`config.mk`:
```
export PLATFORM = ihp-sg13g2
export DESIGN_NAME = scan_config_loader
export DESIGN_NICKNAME = d
export VERILOG_FILES = /design/src/rtl/scan_config_loader.sv
export SDC_FILE = /design/constraint.sdc
export NUM_CORES = 1
export LEC_CHECK = 0
export BUFFER_PORTS_ARGS = -buffer_cell sg13g2_buf_2
export CAP_MARGIN = 20
export CELL_PAD_IN_SITES_DETAIL_PLACEMENT = 1
export CELL_PAD_IN_SITES_GLOBAL_PLACEMENT = 2
export CORE_UTILIZATION = 37
export CTS_CLUSTER_SIZE = 8
export DETAILED_ROUTE_END_ITERATION = 12
export PLACE_DENSITY_LB_ADDON = 0.1
export SLEW_MARGIN = 20
export SYNTH_ARGS = -nofsm -noshare
export SYNTH_HDL_FRONTEND = slang
export SYNTH_SLANG_ARGS = --single-unit
export TNS_END_PERCENT = 10
```
`constraint.sdc`:
```
create_clock -name scan_clk -period 1.2 [get_ports scan_clk]
set_input_delay 0.06 -clock scan_clk [delete_from_list [all_inputs] [get_ports scan_clk]]
set_output_delay 0.06 -clock scan_clk [all_outputs]
set_load 0.02 [all_outputs]
```
`src/rtl/scan_config_loader.sv`:
```
// Host-side driver for a configuration scan chain: serialises host words LSB-first
// onto the chain and returns the bits shifted out of the tail as readback words.
//
// state   | meaning
// S_IDLE  | waiting for start
// S_LOAD  | waiting for the next host word
// S_SHIFT | shifting the buffered word onto the chain
// S_DRAIN | last bit issued; waiting for the final readback word to be accepted
// S_DONE  | one-cycle completion pulse
module scan_config_loader #(
  parameter int WORD_WIDTH   = 8,
  parameter int CHAIN_LENGTH = 32,
  parameter int CNT_WIDTH    = 16
) (
  input  logic                  scan_clk,
  input  logic                  rst_n,
  input  logic                  start,
  input  logic [WORD_WIDTH-1:0] word_data,
  input  logic                  word_valid,
  output logic                  word_ready,
  output logic                  chain_out,
  output logic                  chain_en,
  input  logic                  chain_in,
  output logic [WORD_WIDTH-1:0] rb_data,
  output logic                  rb_valid,
  input  logic                  rb_ready,
  output logic                  busy,
  output logic                  done
);

  localparam int NWORDS    = (CHAIN_LENGTH + WORD_WIDTH - 1) / WORD_WIDTH;
  localparam int LAST_BITS = CHAIN_LENGTH - (NWORDS - 1) * WORD_WIDTH;
  localparam int WBW       = $clog2(WORD_WIDTH + 1);
  localparam int WCW       = $clog2(NWORDS + 1);

  localparam logic [CNT_WIDTH-1:0] LAST_BIT_IDX   = CNT_WIDTH'(CHAIN_LENGTH - 1);
  localparam logic [WCW-1:0]       LAST_WORD_IDX  = WCW'(NWORDS - 1);
  localparam logic [WBW-1:0]       FULL_WORD_BITS = WBW'(WORD_WIDTH);
  localparam logic [WBW-1:0]       TAIL_WORD_BITS = WBW'(LAST_BITS);
  localparam logic [WBW-1:0]       RB_LAST_POS    = WBW'(WORD_WIDTH - 1);
  localparam logic [WBW-1:0]       ONE_BIT        = WBW'(1);

  typedef enum logic [2:0] {S_IDLE, S_LOAD, S_SHIFT, S_DRAIN, S_DONE} state_t;

  state_t state, state_nxt;

  logic [WORD_WIDTH-1:0] shift_buf;
  logic [WBW-1:0]        word_bits;
  logic [CNT_WIDTH-1:0]  bit_cnt;
  logic [WCW-1:0]        word_cnt;
  logic [WORD_WIDTH-1:0] rb_acc;
  logic [WORD_WIDTH-1:0] rb_acc_nxt;
  logic [WBW-1:0]        rb_cnt;
  logic [CNT_WIDTH-1:0]  rb_total;

  logic stall, shift_go, word_take, load_start, rb_take, rb_last;

  assign stall      = rb_valid & ~rb_ready;
  assign shift_go   = (state == S_SHIFT) & ~stall;
  assign word_take  = (state == S_LOAD) & word_valid;
  assign load_start = (state == S_IDLE) & start;
  assign rb_take    = rb_valid & rb_ready;
  assign rb_last    = (rb_cnt == RB_LAST_POS) | (rb_total == LAST_BIT_IDX);
  assign rb_acc_nxt = rb_acc | (WORD_WIDTH'(chain_in) << rb_cnt);

  always_ff @(posedge scan_clk or negedge rst_n) begin
    if (!rst_n) state <= S_IDLE;
    else        state <= state_nxt;
  end

  always_comb begin
    state_nxt = state;
    case (state)
      S_IDLE:  if (start) state_nxt = S_LOAD;
      S_LOAD:  if (word_valid) state_nxt = S_SHIFT;
      S_SHIFT: if (shift_go && word_bits == ONE_BIT)
                 state_nxt = (bit_cnt == LAST_BIT_IDX) ? S_DRAIN : S_LOAD;
      // the final bit is still in flight while chain_en is high
      S_DRAIN: if (!chain_en && !rb_valid) state_nxt = S_DONE;
      S_DONE:  state_nxt = S_IDLE;
      default: state_nxt = S_IDLE;
    endcase
  end

  always_comb begin
    word_ready = 1'b0;
    busy       = 1'b1;
    done       = 1'b0;
    case (state)
      S_IDLE:  busy       = 1'b0;
      S_LOAD:  word_ready = 1'b1;
      S_DONE:  done       = 1'b1;
      default: ;
    endcase
  end

  always_ff @(posedge scan_clk or negedge rst_n) begin
    if (!rst_n) begin
      chain_en  <= 1'b0;
      chain_out <= 1'b0;
      shift_buf <= '0;
      word_bits <= '0;
      bit_cnt   <= '0;
      word_cnt  <= '0;
    end else begin
      chain_en  <= shift_go;
      chain_out <= shift_go & shift_buf[0];
      if (load_start) begin
        bit_cnt  <= '0;
        word_cnt <= '0;
      end
      if (word_take) begin
        shift_buf <= word_data;
        word_bits <= (word_cnt == LAST_WORD_IDX) ? TAIL_WORD_BITS : FULL_WORD_BITS;
        word_cnt  <= word_cnt + 1'b1;
      end
      if (shift_go) begin
        shift_buf <= shift_buf >> 1;
        word_bits <= word_bits - 1'b1;
        bit_cnt   <= bit_cnt + 1'b1;
      end
    end
  end

  // chain_in is valid on every edge where the chain itself shifts
  always_ff @(posedge scan_clk or negedge rst_n) begin
    if (!rst_n) begin
      rb_acc   <= '0;
      rb_cnt   <= '0;
      rb_total <= '0;
      rb_data  <= '0;
      rb_valid <= 1'b0;
    end else begin
      if (load_start) begin
        rb_acc   <= '0;
        rb_cnt   <= '0;
        rb_total <= '0;
      end else if (chain_en) begin
        rb_total <= rb_total + 1'b1;
        if (rb_last) begin
          rb_data <= rb_acc_nxt;
          rb_acc  <= '0;
          rb_cnt  <= '0;
        end else begin
          rb_acc <= rb_acc_nxt;
          rb_cnt <= rb_cnt + 1'b1;
        end
      end
      if (chain_en && rb_last) rb_valid <= 1'b1;
      else if (rb_take)        rb_valid <= 1'b0;
    end
  end

endmodule

```
=== Yosys cells after proc, flatten, opt, wreduce, memory -nomap -nowiden ===
Cells that the tools add are included.

* Output and inout bits: 14
* Flip-flop bits (word level): 70
* Logic and storage cells: 76
* Bits of input ports: 14

* Multiplexer cells: 25
* Bitwise logic cells: 11
* $add $sub $neg: 4
* Shift operators: 1
* Reduce and logical (&&, ||, !) cells: 12
* Equality and inequality tests: 12

{| class="wikitable"
|+ Operators with widths
! operator !! count
|-
| $mux 16 || 4
|-
| $mux 8 || 5
|-
| $add 16x1->16 const B || 2
|-
| $eq 16x5->1 const B || 2
|-
| $mux 4 || 5
|-
| $mux 3 || 4
|-
| $pmux 3 s4 || 1
|-
| $or 8x8->8 || 1
|-
| $reduce_bool 2->1 || 4
|-
| $shl 1x4->8 || 1
|-
| $and 1x1->1 || 6
|-
| $eq 3x2->1 const B || 2
|-
| $ne 2x2->1 const B || 3
|-
| $mux 1 || 5
|-
| $add 4x1->4 const B || 1
|-
| $eq 4x1->1 const B || 1
|-
| $eq 4x3->1 const B || 1
|-
| $reduce_and 4->1 || 1
|-
| $sub 4x1->4 const B || 1
|-
| $eq 3x1->1 const B || 1
|-
| $eq 3x3->1 const B || 1
|-
| $logic_and 1x1->1 || 3
|-
| $logic_not 3->1 || 1
|-
| $not 1->1 || 3
|-
| other kinds (5) || 6
|}

=== Longest topological paths before layout ===
Gate-level depths: netlist of the first run.

* Depth after elaboration: 7
* Depth in mapped cells: 9
* Depth with buffers taken out: 6

=== Least setup slack after synthesis of the first run ===
OpenSTA, ideal clock, no wires.

* Path kind: reg-to-reg
* Start point: register bit_cnt[1]
* End point: register bit_cnt[15]
* Cell stages (with the launch flop): 7
* Period minus slack after synthesis: 1,170 ps
* Arrival time: 1,048 ps
* Path slack: 30 ps
* Cells stage by stage: dfrbpq_1 -> and4_2 -> and4_1 -> buf_8 -> nand3_1 -> nor2_2 -> mux2_1

* Word-level cells in the longest chain between the ends: 2

{| class="wikitable"
|+ RTL lines
! item !! RTL line !! RTL
|-
| from (decl) || 49 || <nowiki>logic [CNT_WIDTH-1:0] bit_cnt;</nowiki>
|-
| from (signal assigned) || 120 || <nowiki>bit_cnt <= bit_cnt + 1'b1;</nowiki>
|-
| $add 16x1->16 || 120 ||
|-
| $mux 16 || 117 || <nowiki>if (shift_go) begin</nowiki>
|}

Every way passes these cells.
A chain may end at the register's enable or synchronous reset.

=== Final worst setup path of the first run ===
* Start point: register bit_cnt[3]
* End point: register bit_cnt[13]

Same word-level chain as after synthesis.

==> metrics.yaml, run 1 <==
status: "finished, violations left"
violations: "max-fanout violations"
place_congestion: 0.465
antenna_found_initial: 0
finalWorstSetupSlack_ps: 84.6
crit_path_max_incr_delay_ps: 200
die_area_um2: 27000
dr.first_iter.drc_count: 124
wl_metal4_um: 28
period_needed_ps: 1120
power_frac_comb_pct: 21.8
clock_latency_ps: 330
drt-wirelength-per-cell_um: 25.0
p_per_area_nw_per_um2: 1010
grt_pass1_wl_um: 18700
crit_slowest_cell: "dfrbpq_1"
p_switching_uw: 1880
layout-drive-gt1-share_pct: 14.5
final_cell_mix: "dfrbpq_1 (68), nor2_1 (46), nand2_1 (38)"
max_freq_ghz: 0.897
cp_max_fo: 4
p_leak_uw: 0.545
taps: 0
top_layer: "Metal4"
grt_pass1_vias: 3052
drv_fanout: 1
drt-total-wl_um: 11300
peakVddDrop_mv: 9.20
finalCritPeriodShare_pct: 93.0
crit_required_ps: 1420
core_um2: 16000
path_clk_slew_ps: 30
grt.overflow.total: 0
yosysSeqAreaShare_pct: 55.5
ys.flop_type: "dfrbpq_1"
hold_viol_final: 0
initial_core_util_pct: 38.5
cap_violations: 0
p_sw_share_pct: 25.4
chipWidth_um: 164
fin_skew_ps: 4.32
place_hpwl_um: 8390
detail-route-antenna-nets: 0
dr_wl_metal3_um: 5070
die_h_um: 164
wl_metal2_um: 6250
cts_buffers: 17
crit_type: "flip-flop to flip-flop"
vias_per_cell: 6.02
finalNetCount: 460
syn_area_per_cell_um2: 17.4
rsz0062_at_grt: "yes"
multi_input_area_um2: 2550
yosysWarnings: 1
tightest_slew_ps: 275
antenna_cells: 0
dr.pass1.iters: 4
drc_errors: 0
cts.sinks: 70
setup_viol_count_final: 0
synth_cell_types: 32
place.port_buffers: 27
pin_count: 28
arrival_ps: 1340
cp_common_cell: "and4_2"
post_dp_cell_area_um2: 6680
internal-power_uw: 5510
grt_max_degree: 17
cts_buffer_depth: 2
track_usage_pct: 6.07
num_rows: 33
cp_cell_sequence: "and4_2 > and4_2 > buf_2 > nand4_1 > mux2_1 > inv_1"
cts-root-buf: "buf_4"
dp_slack_ps: 42.8
via_count: 2732
ys_ff_latch: 70
seqPwrFrac_pct: 55.1
cts_max_level: 4
hold_slack_ps: 36.9
min_path_type: "input port to flip-flop"
syn_nets: 369
fin_total_pwr_uw: 7380
relSlewSlack_pct: 89.0
cts_tree: "done"
synth_area_um2: 6180
cp-end-kind: "flip-flop"
final.setup.tns_ps: 0
stdcell_area_um2: 7310
area_growth_pct: 18.3
fillers: 1097
slew_violations: 0
syn_inst: 355
start_kind: "flip-flop"
ff_latch_area_um2: 3430
final_common_cell: "dfrbpq_1"
postCtsSetupBuffers: 0
p_clk_share_pct: 23.1
==> flip-flops by register name, indices dropped and copies added, names as in the netlist <==
signal     flops
bit_cnt       16
chain_en       1
chain_out      1
rb_acc         8
rb_cnt         4
rb_data        8
rb_total      16
rb_valid       1
shift_buf      8
state          3
word_bits      4
==> cells in the mapped netlist (3+ instances only) <==
master | count | area share, %
nor4_1 | 6 | 1.1
and2_1 | 15 | 2.2
a21o_1 | 12 | 2.5
nand4_1 | 8 | 1.4
a21oi_1 | 18 | 2.6
nand3_1 | 19 | 2.8
nand2b_1 | 5 | 0.73
nor2_1 | 46 | 5.4
buf_2 | 6 | 0.88
nor2_2 | 3 | 0.53
nor3_1 | 10 | 1.5
nand2_1 | 38 | 4.5
xor2_1 | 9 | 2.1
xnor2_1 | 9 | 2.1
dfrbpq_1 | 70 | 55
a22oi_1 | 9 | 1.6
mux2_1 | 11 | 3.2
nor2b_1 | 6 | 0.88
o21ai_1 | 24 | 3.5
inv_1 | 12 | 1.1
buf_1 | 5 | 0.59
==> layer usage <==
metal,vias to the layer above,GRT usage (%)
Metal5,-,0
Metal4,0,0
Metal3,10,9.91
Metal2,1258,14.9
Metal1,1464,-
==> power groups by stage <==
| stage | clock [µW] | combinational [µW] | sequential [µW] |
|---|---|---|---|
| CTS | 1750 | 1630 | 4070 |
| finish | 1710 | 1610 | 4070 |
| detailed placement | 0 | 1600 | 4100 |
| global route | 1850 | 1820 | 4110 |
| global placement | 0 | 1570 | 4090 |
| floorplan | 0 | 990 | 4100 |
==> stage by stage <==
step | std cells | util [%]
after floorplan | 355 | -
after global placement | 417 | 41.6
after detailed placement | 417 | 41.6
after CTS | 454 | 45.4
after global routing | 454 | 45.6
final | 454 | 45.6
==> cell type report <==
type,count,share of cell area [%]
Sequential cell,70,47.0
Multi-Input combinational cell,259,34.9
Timing Repair Buffer,85,10.9
Clock buffer,17,5.36
Inverter,13,1.14
Clock inverter,10,0.745
==> logic make-up (layout without fill, tap and decap cells) <==
| family | count (synthesis) | after routing | share of synthesized area, % |
|---|---|---|---|
| and+or+nand+nor | 167 | 167 | 23.4 |
| xor gates and xnor gates | 18 | 18 | 4.23 |
| DFF | 70 | 70 | 55.5 |
| muxes | 11 | 11 | 3.23 |
| buffers and inverters | 26 | 125 | 3.44 |
| AOI/OAI and AO/OA | 63 | 63 | 10.2 |
==> what timing repair did <==
| action | in CTS | in global routing |
|---|---|---|
| setup endpoints to repair | 0 | 26 |
| hold buffers | 10 | 0 |
| resized for setup | 0 | 7 |
| hold endpoints to repair | 11 | 0 |
==> worst max-delay path: cells and delay by family (launching register included) <==
kind | cells | cell delay, ps
AND/OR/NAND/NOR | 3 | 510
flip-flops | 1 | 200
multiplexers | 1 | 160
buffers and inverters | 2 | 130
==> worst paths after layout <==
check                           slack (ps)                   start                       end  cells after the start
worst max-delay path                    80  bit_cnt[3]$_DFFE_PN0P_   bit_cnt[13]$_DFFE_PN0P_                      6
worst min register to register         280   rb_acc[7]$_DFFE_PN0P_     rb_acc[7]$_DFFE_PN0P_                      2
worst min-delay path                    40                rb_ready      rb_valid$_DFFE_PN0P_                      4
worst max register to register          80  bit_cnt[3]$_DFFE_PN0P_   bit_cnt[13]$_DFFE_PN0P_                      6
max in group asynchronous              480                   rst_n  rb_total[10]$_DFFE_PN0P_                      4
min in group asynchronous              340                   rst_n    bit_cnt[2]$_DFFE_PN0P_                      2
(Power assumes the default switching activity.)
==> run 2, diff against run 1 <==
--- a/config.mk
+++ b/config.mk
@@ -9,7 +9,7 @@
 export CAP_MARGIN = 20
 export CELL_PAD_IN_SITES_DETAIL_PLACEMENT = 1
 export CELL_PAD_IN_SITES_GLOBAL_PLACEMENT = 2
-export CORE_UTILIZATION = 37
+export CORE_UTILIZATION = 30
 export CTS_CLUSTER_SIZE = 8
 export DETAILED_ROUTE_END_ITERATION = 12
 export PLACE_DENSITY_LB_ADDON = 0.1
==> run 2 against run 1 <==
The run still ends with max-fanout violations unresolved. Core utilization decreased by 6.8 points. Via count fell by 0.62%. Die area increased by 18%. Critical endpoint is now bit_cnt[14]$_DFFE_PN0P_. Largest power group unchanged. Highest routed layer unchanged.
==> metrics.yaml, run 2 (synthesis gave the netlist of run 1 again) <==
status: "finished, violations left"
violations: "max-fanout violations"
finalNetCount: 464  # +0.87%
period_needed_ps: 1130  # +10.4 ps
crit_required_ps: 1380  # -40 ps
die_h_um: 179  # +8.7%
place.port_buffers: 27  # unchanged
start_kind: "flip-flop"
cts-root-buf: "buf_8"
vias_per_cell: 5.93  # -1.5%
antenna_cells: 0  # unchanged
cts_tree: "done"
p_leak_uw: 0.781  # +43%
p_per_area_nw_per_um2: 1120  # +10%
taps: 0  # unchanged
antenna_found_initial: 0  # unchanged
peakVddDrop_mv: 22.0  # +140%
core_um2: 20000  # +25%
die_area_um2: 31900  # +18%
min_path_type: "input port to flip-flop"
cts.sinks: 70  # unchanged
drv_fanout: 1  # unchanged
cp_max_fo: 4  # unchanged
cts_buffers: 17  # unchanged
slew_violations: 0  # unchanged
drc_errors: 0  # unchanged
placed_cells: 421  # +0.96%
power_frac_comb_pct: 19.5  # -2.3 points
tightest_slew_ps: 241  # -33.9 ps
wl_metal2_um: 6400  # +2.4%
area_growth_pct: 25.3
final.setup.tns_ps: 0  # unchanged
p_switching_uw: 2080  # +11%
p_sw_share_pct: 24.0  # -1.4 points
crit_type: "flip-flop to flip-flop"
layout-drive-gt1-share_pct: 16.4  # +1.8 points
seqPwrFrac_pct: 46.9  # -8.2 points
arrival_ps: 1300  # -40 ps
layout_top_registers: "bit_cnt x16, rb_total x16"
relSlewSlack_pct: 90.4  # +1.4 points
chipWidth_um: 179  # +8.7%
pin_count: 28  # unchanged
fin_skew_ps: 8.36  # +4.04 ps
cts_max_level: 4  # unchanged
dr.pass1.iters: 4  # unchanged
rsz0062_at_grt: "yes"
grt.overflow.total: 0  # unchanged
final_common_cell: "dfrbpq_1"
p_clk_share_pct: 33.6  # +11 points
cap_violations: 0  # unchanged
initial_core_util_pct: 30.9  # -7.6 points
wl_metal4_um: 25  # -11%
path_clk_slew_ps: 30  # about the same
max_freq_ghz: 0.888  # -0.92%
top_layer: "Metal4"
track_usage_pct: 5.53  # -0.54 points
place_congestion: 0.464  # -0.11%
grt_max_degree: 17  # unchanged
internal-power_uw: 6560  # +19%
setup_viol_count_final: 0  # unchanged
finalCritPeriodShare_pct: 93.8  # +0.86 points
worstRegToRegCells: 6  # unchanged
drt-wirelength-per-cell_um: 26.4  # +5.8%
cp-end-kind: "flip-flop"
dr.first_iter.drc_count: 111  # -10%
drt-total-wl_um: 12100  # +6.7%
place_hpwl_um: 8780  # +4.6%
final_cells: 458  # +0.88%
clock_latency_ps: 290  # -40 ps
hold_viol_final: 0  # unchanged
grt_pass1_wl_um: 19600  # +4.7%
via_count: 2715  # -0.62%
whs_path_depth: 3  # -1
final_cell_mix: "dfrbpq_1 (68), nor2_1 (44), nand2_1 (38), buf_2 (38), buf_1 (36)"
dr_wl_metal3_um: 5690  # +12%
grt_pass1_vias: 3013  # -1.3%
detail-route-antenna-nets: 0  # unchanged
num_rows: 37  # +12%
cts_buffer_depth: 2  # unchanged
## run 2: cell types whose count changed in the layout (fill, tap and decap cells not counted), sizes merged
cell and change:
buf +6, dlygate4sd3 -2
## run 2: metrics by stage
| stage | utilization (%) | setup WS (ps) | instance area (µm²) | total power (µW) | hold WS [ps] |
|---|---|---|---|---|---|
| 6_report | 38.7 | 74.2 | 7740 | 8640 | 22.4 |
| 5_1_grt | 38.7 | -26.8 | 7740 | 9100 | 45.7 |
| 4_1_cts | 38.4 | 17.1 | 7680 | 8740 | 14.2 |
| 3_5_place_dp | 33.7 | 33.4 | 6740 | 5770 | 250 |
| 3_3_place_gp | 33.7 | 38.4 | 6740 | 5740 | 247 |
| 2_1_floorplan | - | 30.4 | 6180 | 5090 | 157 |
## run 2: routing by layer
layer   track usage [%]  vias to the layer above
Metal1                -                     1474
Metal5                0                        -
Metal4                0                        0
Metal2             13.2                     1235
Metal3             9.30                        6
## run 2: worst paths after layout
check / start / slack (ps) / end
setup reg to reg: bit_cnt[2]$_DFFE_PN0P_ / 70 / bit_cnt[14]$_DFFE_PN0P_
hold / removal: word_valid / 20 / state[1]$_DFFE_PN0P_
hold reg to reg: shift_buf[0]$_DFFE_PN0P_ / 270 / chain_out$_DFF_PN0_
min in group asynchronous: rst_n / 40 / rb_total[0]$_DFFE_PN0P_
setup / recovery: bit_cnt[2]$_DFFE_PN0P_ / 70 / bit_cnt[14]$_DFFE_PN0P_
max in group asynchronous: rst_n / 810 / rb_total[10]$_DFFE_PN0P_
## run 2: critical path, stage by stage, from the launching register on
cell      delay (ps)
dfrbpq_1         210
and4_2           210
and4_2           190
buf_2            100
nand4_1          110
xnor2_1          120
and2_1            80
## run 2: cell type report
type	instances	area (µm²)
multi-input combinational	259	2560
fill	1369	12300
inverter	13	83.5
sequential	70	3430
timing repair buffer	89	865
clock inverter	10	54.4
clock buffer	17	749
## run 2: power by group through the flow
stage               sequential [µW]  clock (µW)  combinational [µW]
global route                   4100        3070                1930
detailed placement             4090           0                1680
CTS                            4060        2970                1700
finish                         4050        2900                1690
global placement               4080           0                1660
floorplan                      4100           0                 990
## run 2: repair_timing
| item | in CTS | in global routing |
|---|---|---|
| endpoints found under the setup margin | 0 | 32 |
| setup buffers | 0 | 2 |
| hold endpoints to repair | 8 | 0 |
| hold buffers | 8 | 0 |
| resized for setup | 0 | 11 |
==> run 3, diff against run 2 <==
--- a/config.mk
+++ b/config.mk
@@ -13,6 +13,7 @@
 export CTS_CLUSTER_SIZE = 8
 export DETAILED_ROUTE_END_ITERATION = 12
 export PLACE_DENSITY_LB_ADDON = 0.1
+export SETUP_SLACK_MARGIN = 0.15
 export SLEW_MARGIN = 20
 export SYNTH_ARGS = -nofsm -noshare
 export SYNTH_HDL_FRONTEND = slang
==> run 3 against run 2 <==
Cell count increased by 2.0%. The flow still finishes with violations (max-fanout violations). Largest cell class unchanged. Non-clock buffer count increased by 4. Fmax increased by 1.4%. Clock power increased by 1%. Largest power group unchanged. Worst hold slack improved by 8.1 ps. Sequential share of layout area decreased by 0.59 points. Sequential power about the same. Critical endpoint is now bit_cnt[11]$_DFFE_PN0P_.
==> metrics.yaml, run 3 (synthesis gave the netlist of run 1 again) <==
area_growth_pct: 27.6
grt_max_degree: 17  # unchanged
finalNetCount: 468  # +0.86%
place_congestion: 0.464  # about the same
r2r-start: "bit_cnt[0]$_DFFE_PN0P_"
cts_max_level: 4  # unchanged
hold_slack_ps: 30.5  # +8.06 ps
vias_per_cell: 5.86  # -1.1%
detail-route-antenna-nets: 0  # unchanged
relSlewSlack_pct: 90.2  # -0.23 points
taps: 0  # unchanged
antenna_cells: 0  # unchanged
dr.first_iter.drc_count: 72  # -35%
whs_path_depth: 3  # unchanged
status: "finished, violations left"
worstRegToRegCells: 5  # -1
cts_tree: "done"
cts_buffers: 17  # unchanged
cp-end-kind: "flip-flop"
layout_top_registers: "bit_cnt x16, rb_total x16"
tightest_slew_ps: 246  # +5.71 ps
slew_violations: 0  # unchanged
p_leak_uw: 0.765  # -2.1%
via_count: 2737  # +0.81%
clock_latency_ps: 290  # about the same
die_area_um2: 31900  # unchanged
max_freq_ghz: 0.901  # +1.4%
cts.sinks: 70  # unchanged
reg2reg_slack_ps: 90  # +20 ps
hold_viol_final: 0  # unchanged
chipWidth_um: 179  # unchanged
cts-root-buf: "buf_8"
crit_start: "bit_cnt[0]$_DFFE_PN0P_"
crit_required_ps: 1380  # about the same
rsz0062_at_grt: "yes"
crit_type: "flip-flop to flip-flop"
track_usage_pct: 5.33  # -0.20 points
path_clk_slew_ps: 30  # about the same
core_um2: 20000  # unchanged
die_h_um: 179  # unchanged
drt-wirelength-per-cell_um: 25.7  # -2.9%
cap_violations: 0  # unchanged
layout-drive-gt1-share_pct: 18.8  # +2.5 points
fillers: 1398  # +2.1%
finalCritPeriodShare_pct: 92.5  # -1.3 points
initial_core_util_pct: 30.9  # unchanged
grt.overflow.total: 0  # unchanged
reg2reg_to: "bit_cnt[11]$_DFFE_PN0P_"
period_needed_ps: 1110  # -15.9 ps
cts_buffer_depth: 2  # unchanged
min_path_type: "input port to flip-flop"
holdCritStartpoint: "word_valid"
whs_endpoint: "state[1]$_DFFE_PN0P_"
grt_pass1_wl_um: 19100  # -2.3%
drt-total-wl_um: 12000  # -1.0%
drv_fanout: 1  # unchanged
num_rows: 37  # unchanged
start_kind: "flip-flop"
drc_errors: 0  # unchanged
grt_pass1_vias: 2984  # -0.96%
pin_count: 28  # unchanged
place.port_buffers: 27  # unchanged
place_hpwl_um: 8640  # -1.6%
final_common_cell: "dfrbpq_1"
cp_max_fo: 7  # +3
setup_viol_count_final: 0  # unchanged
antenna_found_initial: 0  # unchanged
final.setup.tns_ps: 0  # unchanged
final_cell_mix: "dfrbpq_1 (59), buf_1 (48), nor2_1 (42)"
peakVddDrop_mv: 7.36  # -67%
arrival_ps: 1290  # about the same
fin_skew_ps: 9.15  # +0.795 ps
violations: "max-fanout violations"
p_per_area_nw_per_um2: 1110  # -0.52%
dr.pass1.iters: 4  # unchanged
-- run 3: worst max path at each step --
stage	endpoint	slack [ps]	cells after the start
after global placement	bit_cnt[11]$_DFFE_PN0P_	70	5
after floorplan	bit_cnt[15]$_DFFE_PN0P_	90	6
after detailed placement	bit_cnt[8]$_DFFE_PN0P_	50	6
final	bit_cnt[11]$_DFFE_PN0P_	90	5
after global routing	rb_total[15]$_DFFE_PN0P_	10	5
after CTS	shift_buf[5]$_DFFE_PN0P_	70	9
-- run 3: cell type report --
type / count / area [µm²] / area share (%)
clock buffers: 22 / 786 / 9.96
clock inverters: 10 / 54.4 / 0.690
inverters: 13 / 83.5 / 1.06
multi-input cells: 259 / 2600 / 33.0
flip-flops and latches: 70 / 3450 / 43.7
repair buffers: 93 / 913 / 11.6
-- run 3: routing by layer --
metal   wire length [µm]  up-vias  global-route usage (%)  share of wire (%)
Metal1                 -     1491                       -                  -
Metal2              6640     1238                    13.1                 55
Metal3              5320        8                    8.67                 44
Metal4                36        0                       0               0.30
Metal5                 0        -                       0                  0
-- run 3: through the flow --
stage | utilization (%) | worst slack [ps] | cells | area [µm²] | total power (µW)
floorplan | - | 85.0 | 355 | 6180 | 5090
global placement | 33.5 | 65.3 | 414 | 6710 | 5730
detailed placement | 33.5 | 46.1 | 414 | 6710 | 5750
CTS | 38.6 | 69.0 | 457 | 7720 | 8770
global route | 39.4 | 11.9 | 467 | 7890 | 9180
finish | 39.4 | 90.1 | 467 | 7890 | 8760
-- run 3: critical path, cell delays in order (launching register included) --
cell,delay (ps)
dfrbpq_2,220
and4_2,190
and4_2,210
nand4_1,130
mux2_1,150
a21o_1,100
-- run 3: report_power, final --
part           internal [µW]  total [µW]  switching [µW]
Combinational            735        1730             998
Sequential              3860        4080             223
Clock                   2060        2940             875
Total                   6660        8760            2100
-- run 3: repair_timing --
item,CTS,global route
setup endpoints to repair,47,59
pin swaps,3,12
hold buffers,8,0
gates resized for setup,8,18
setup buffers,3,10
endpoints found under the hold margin,8,0
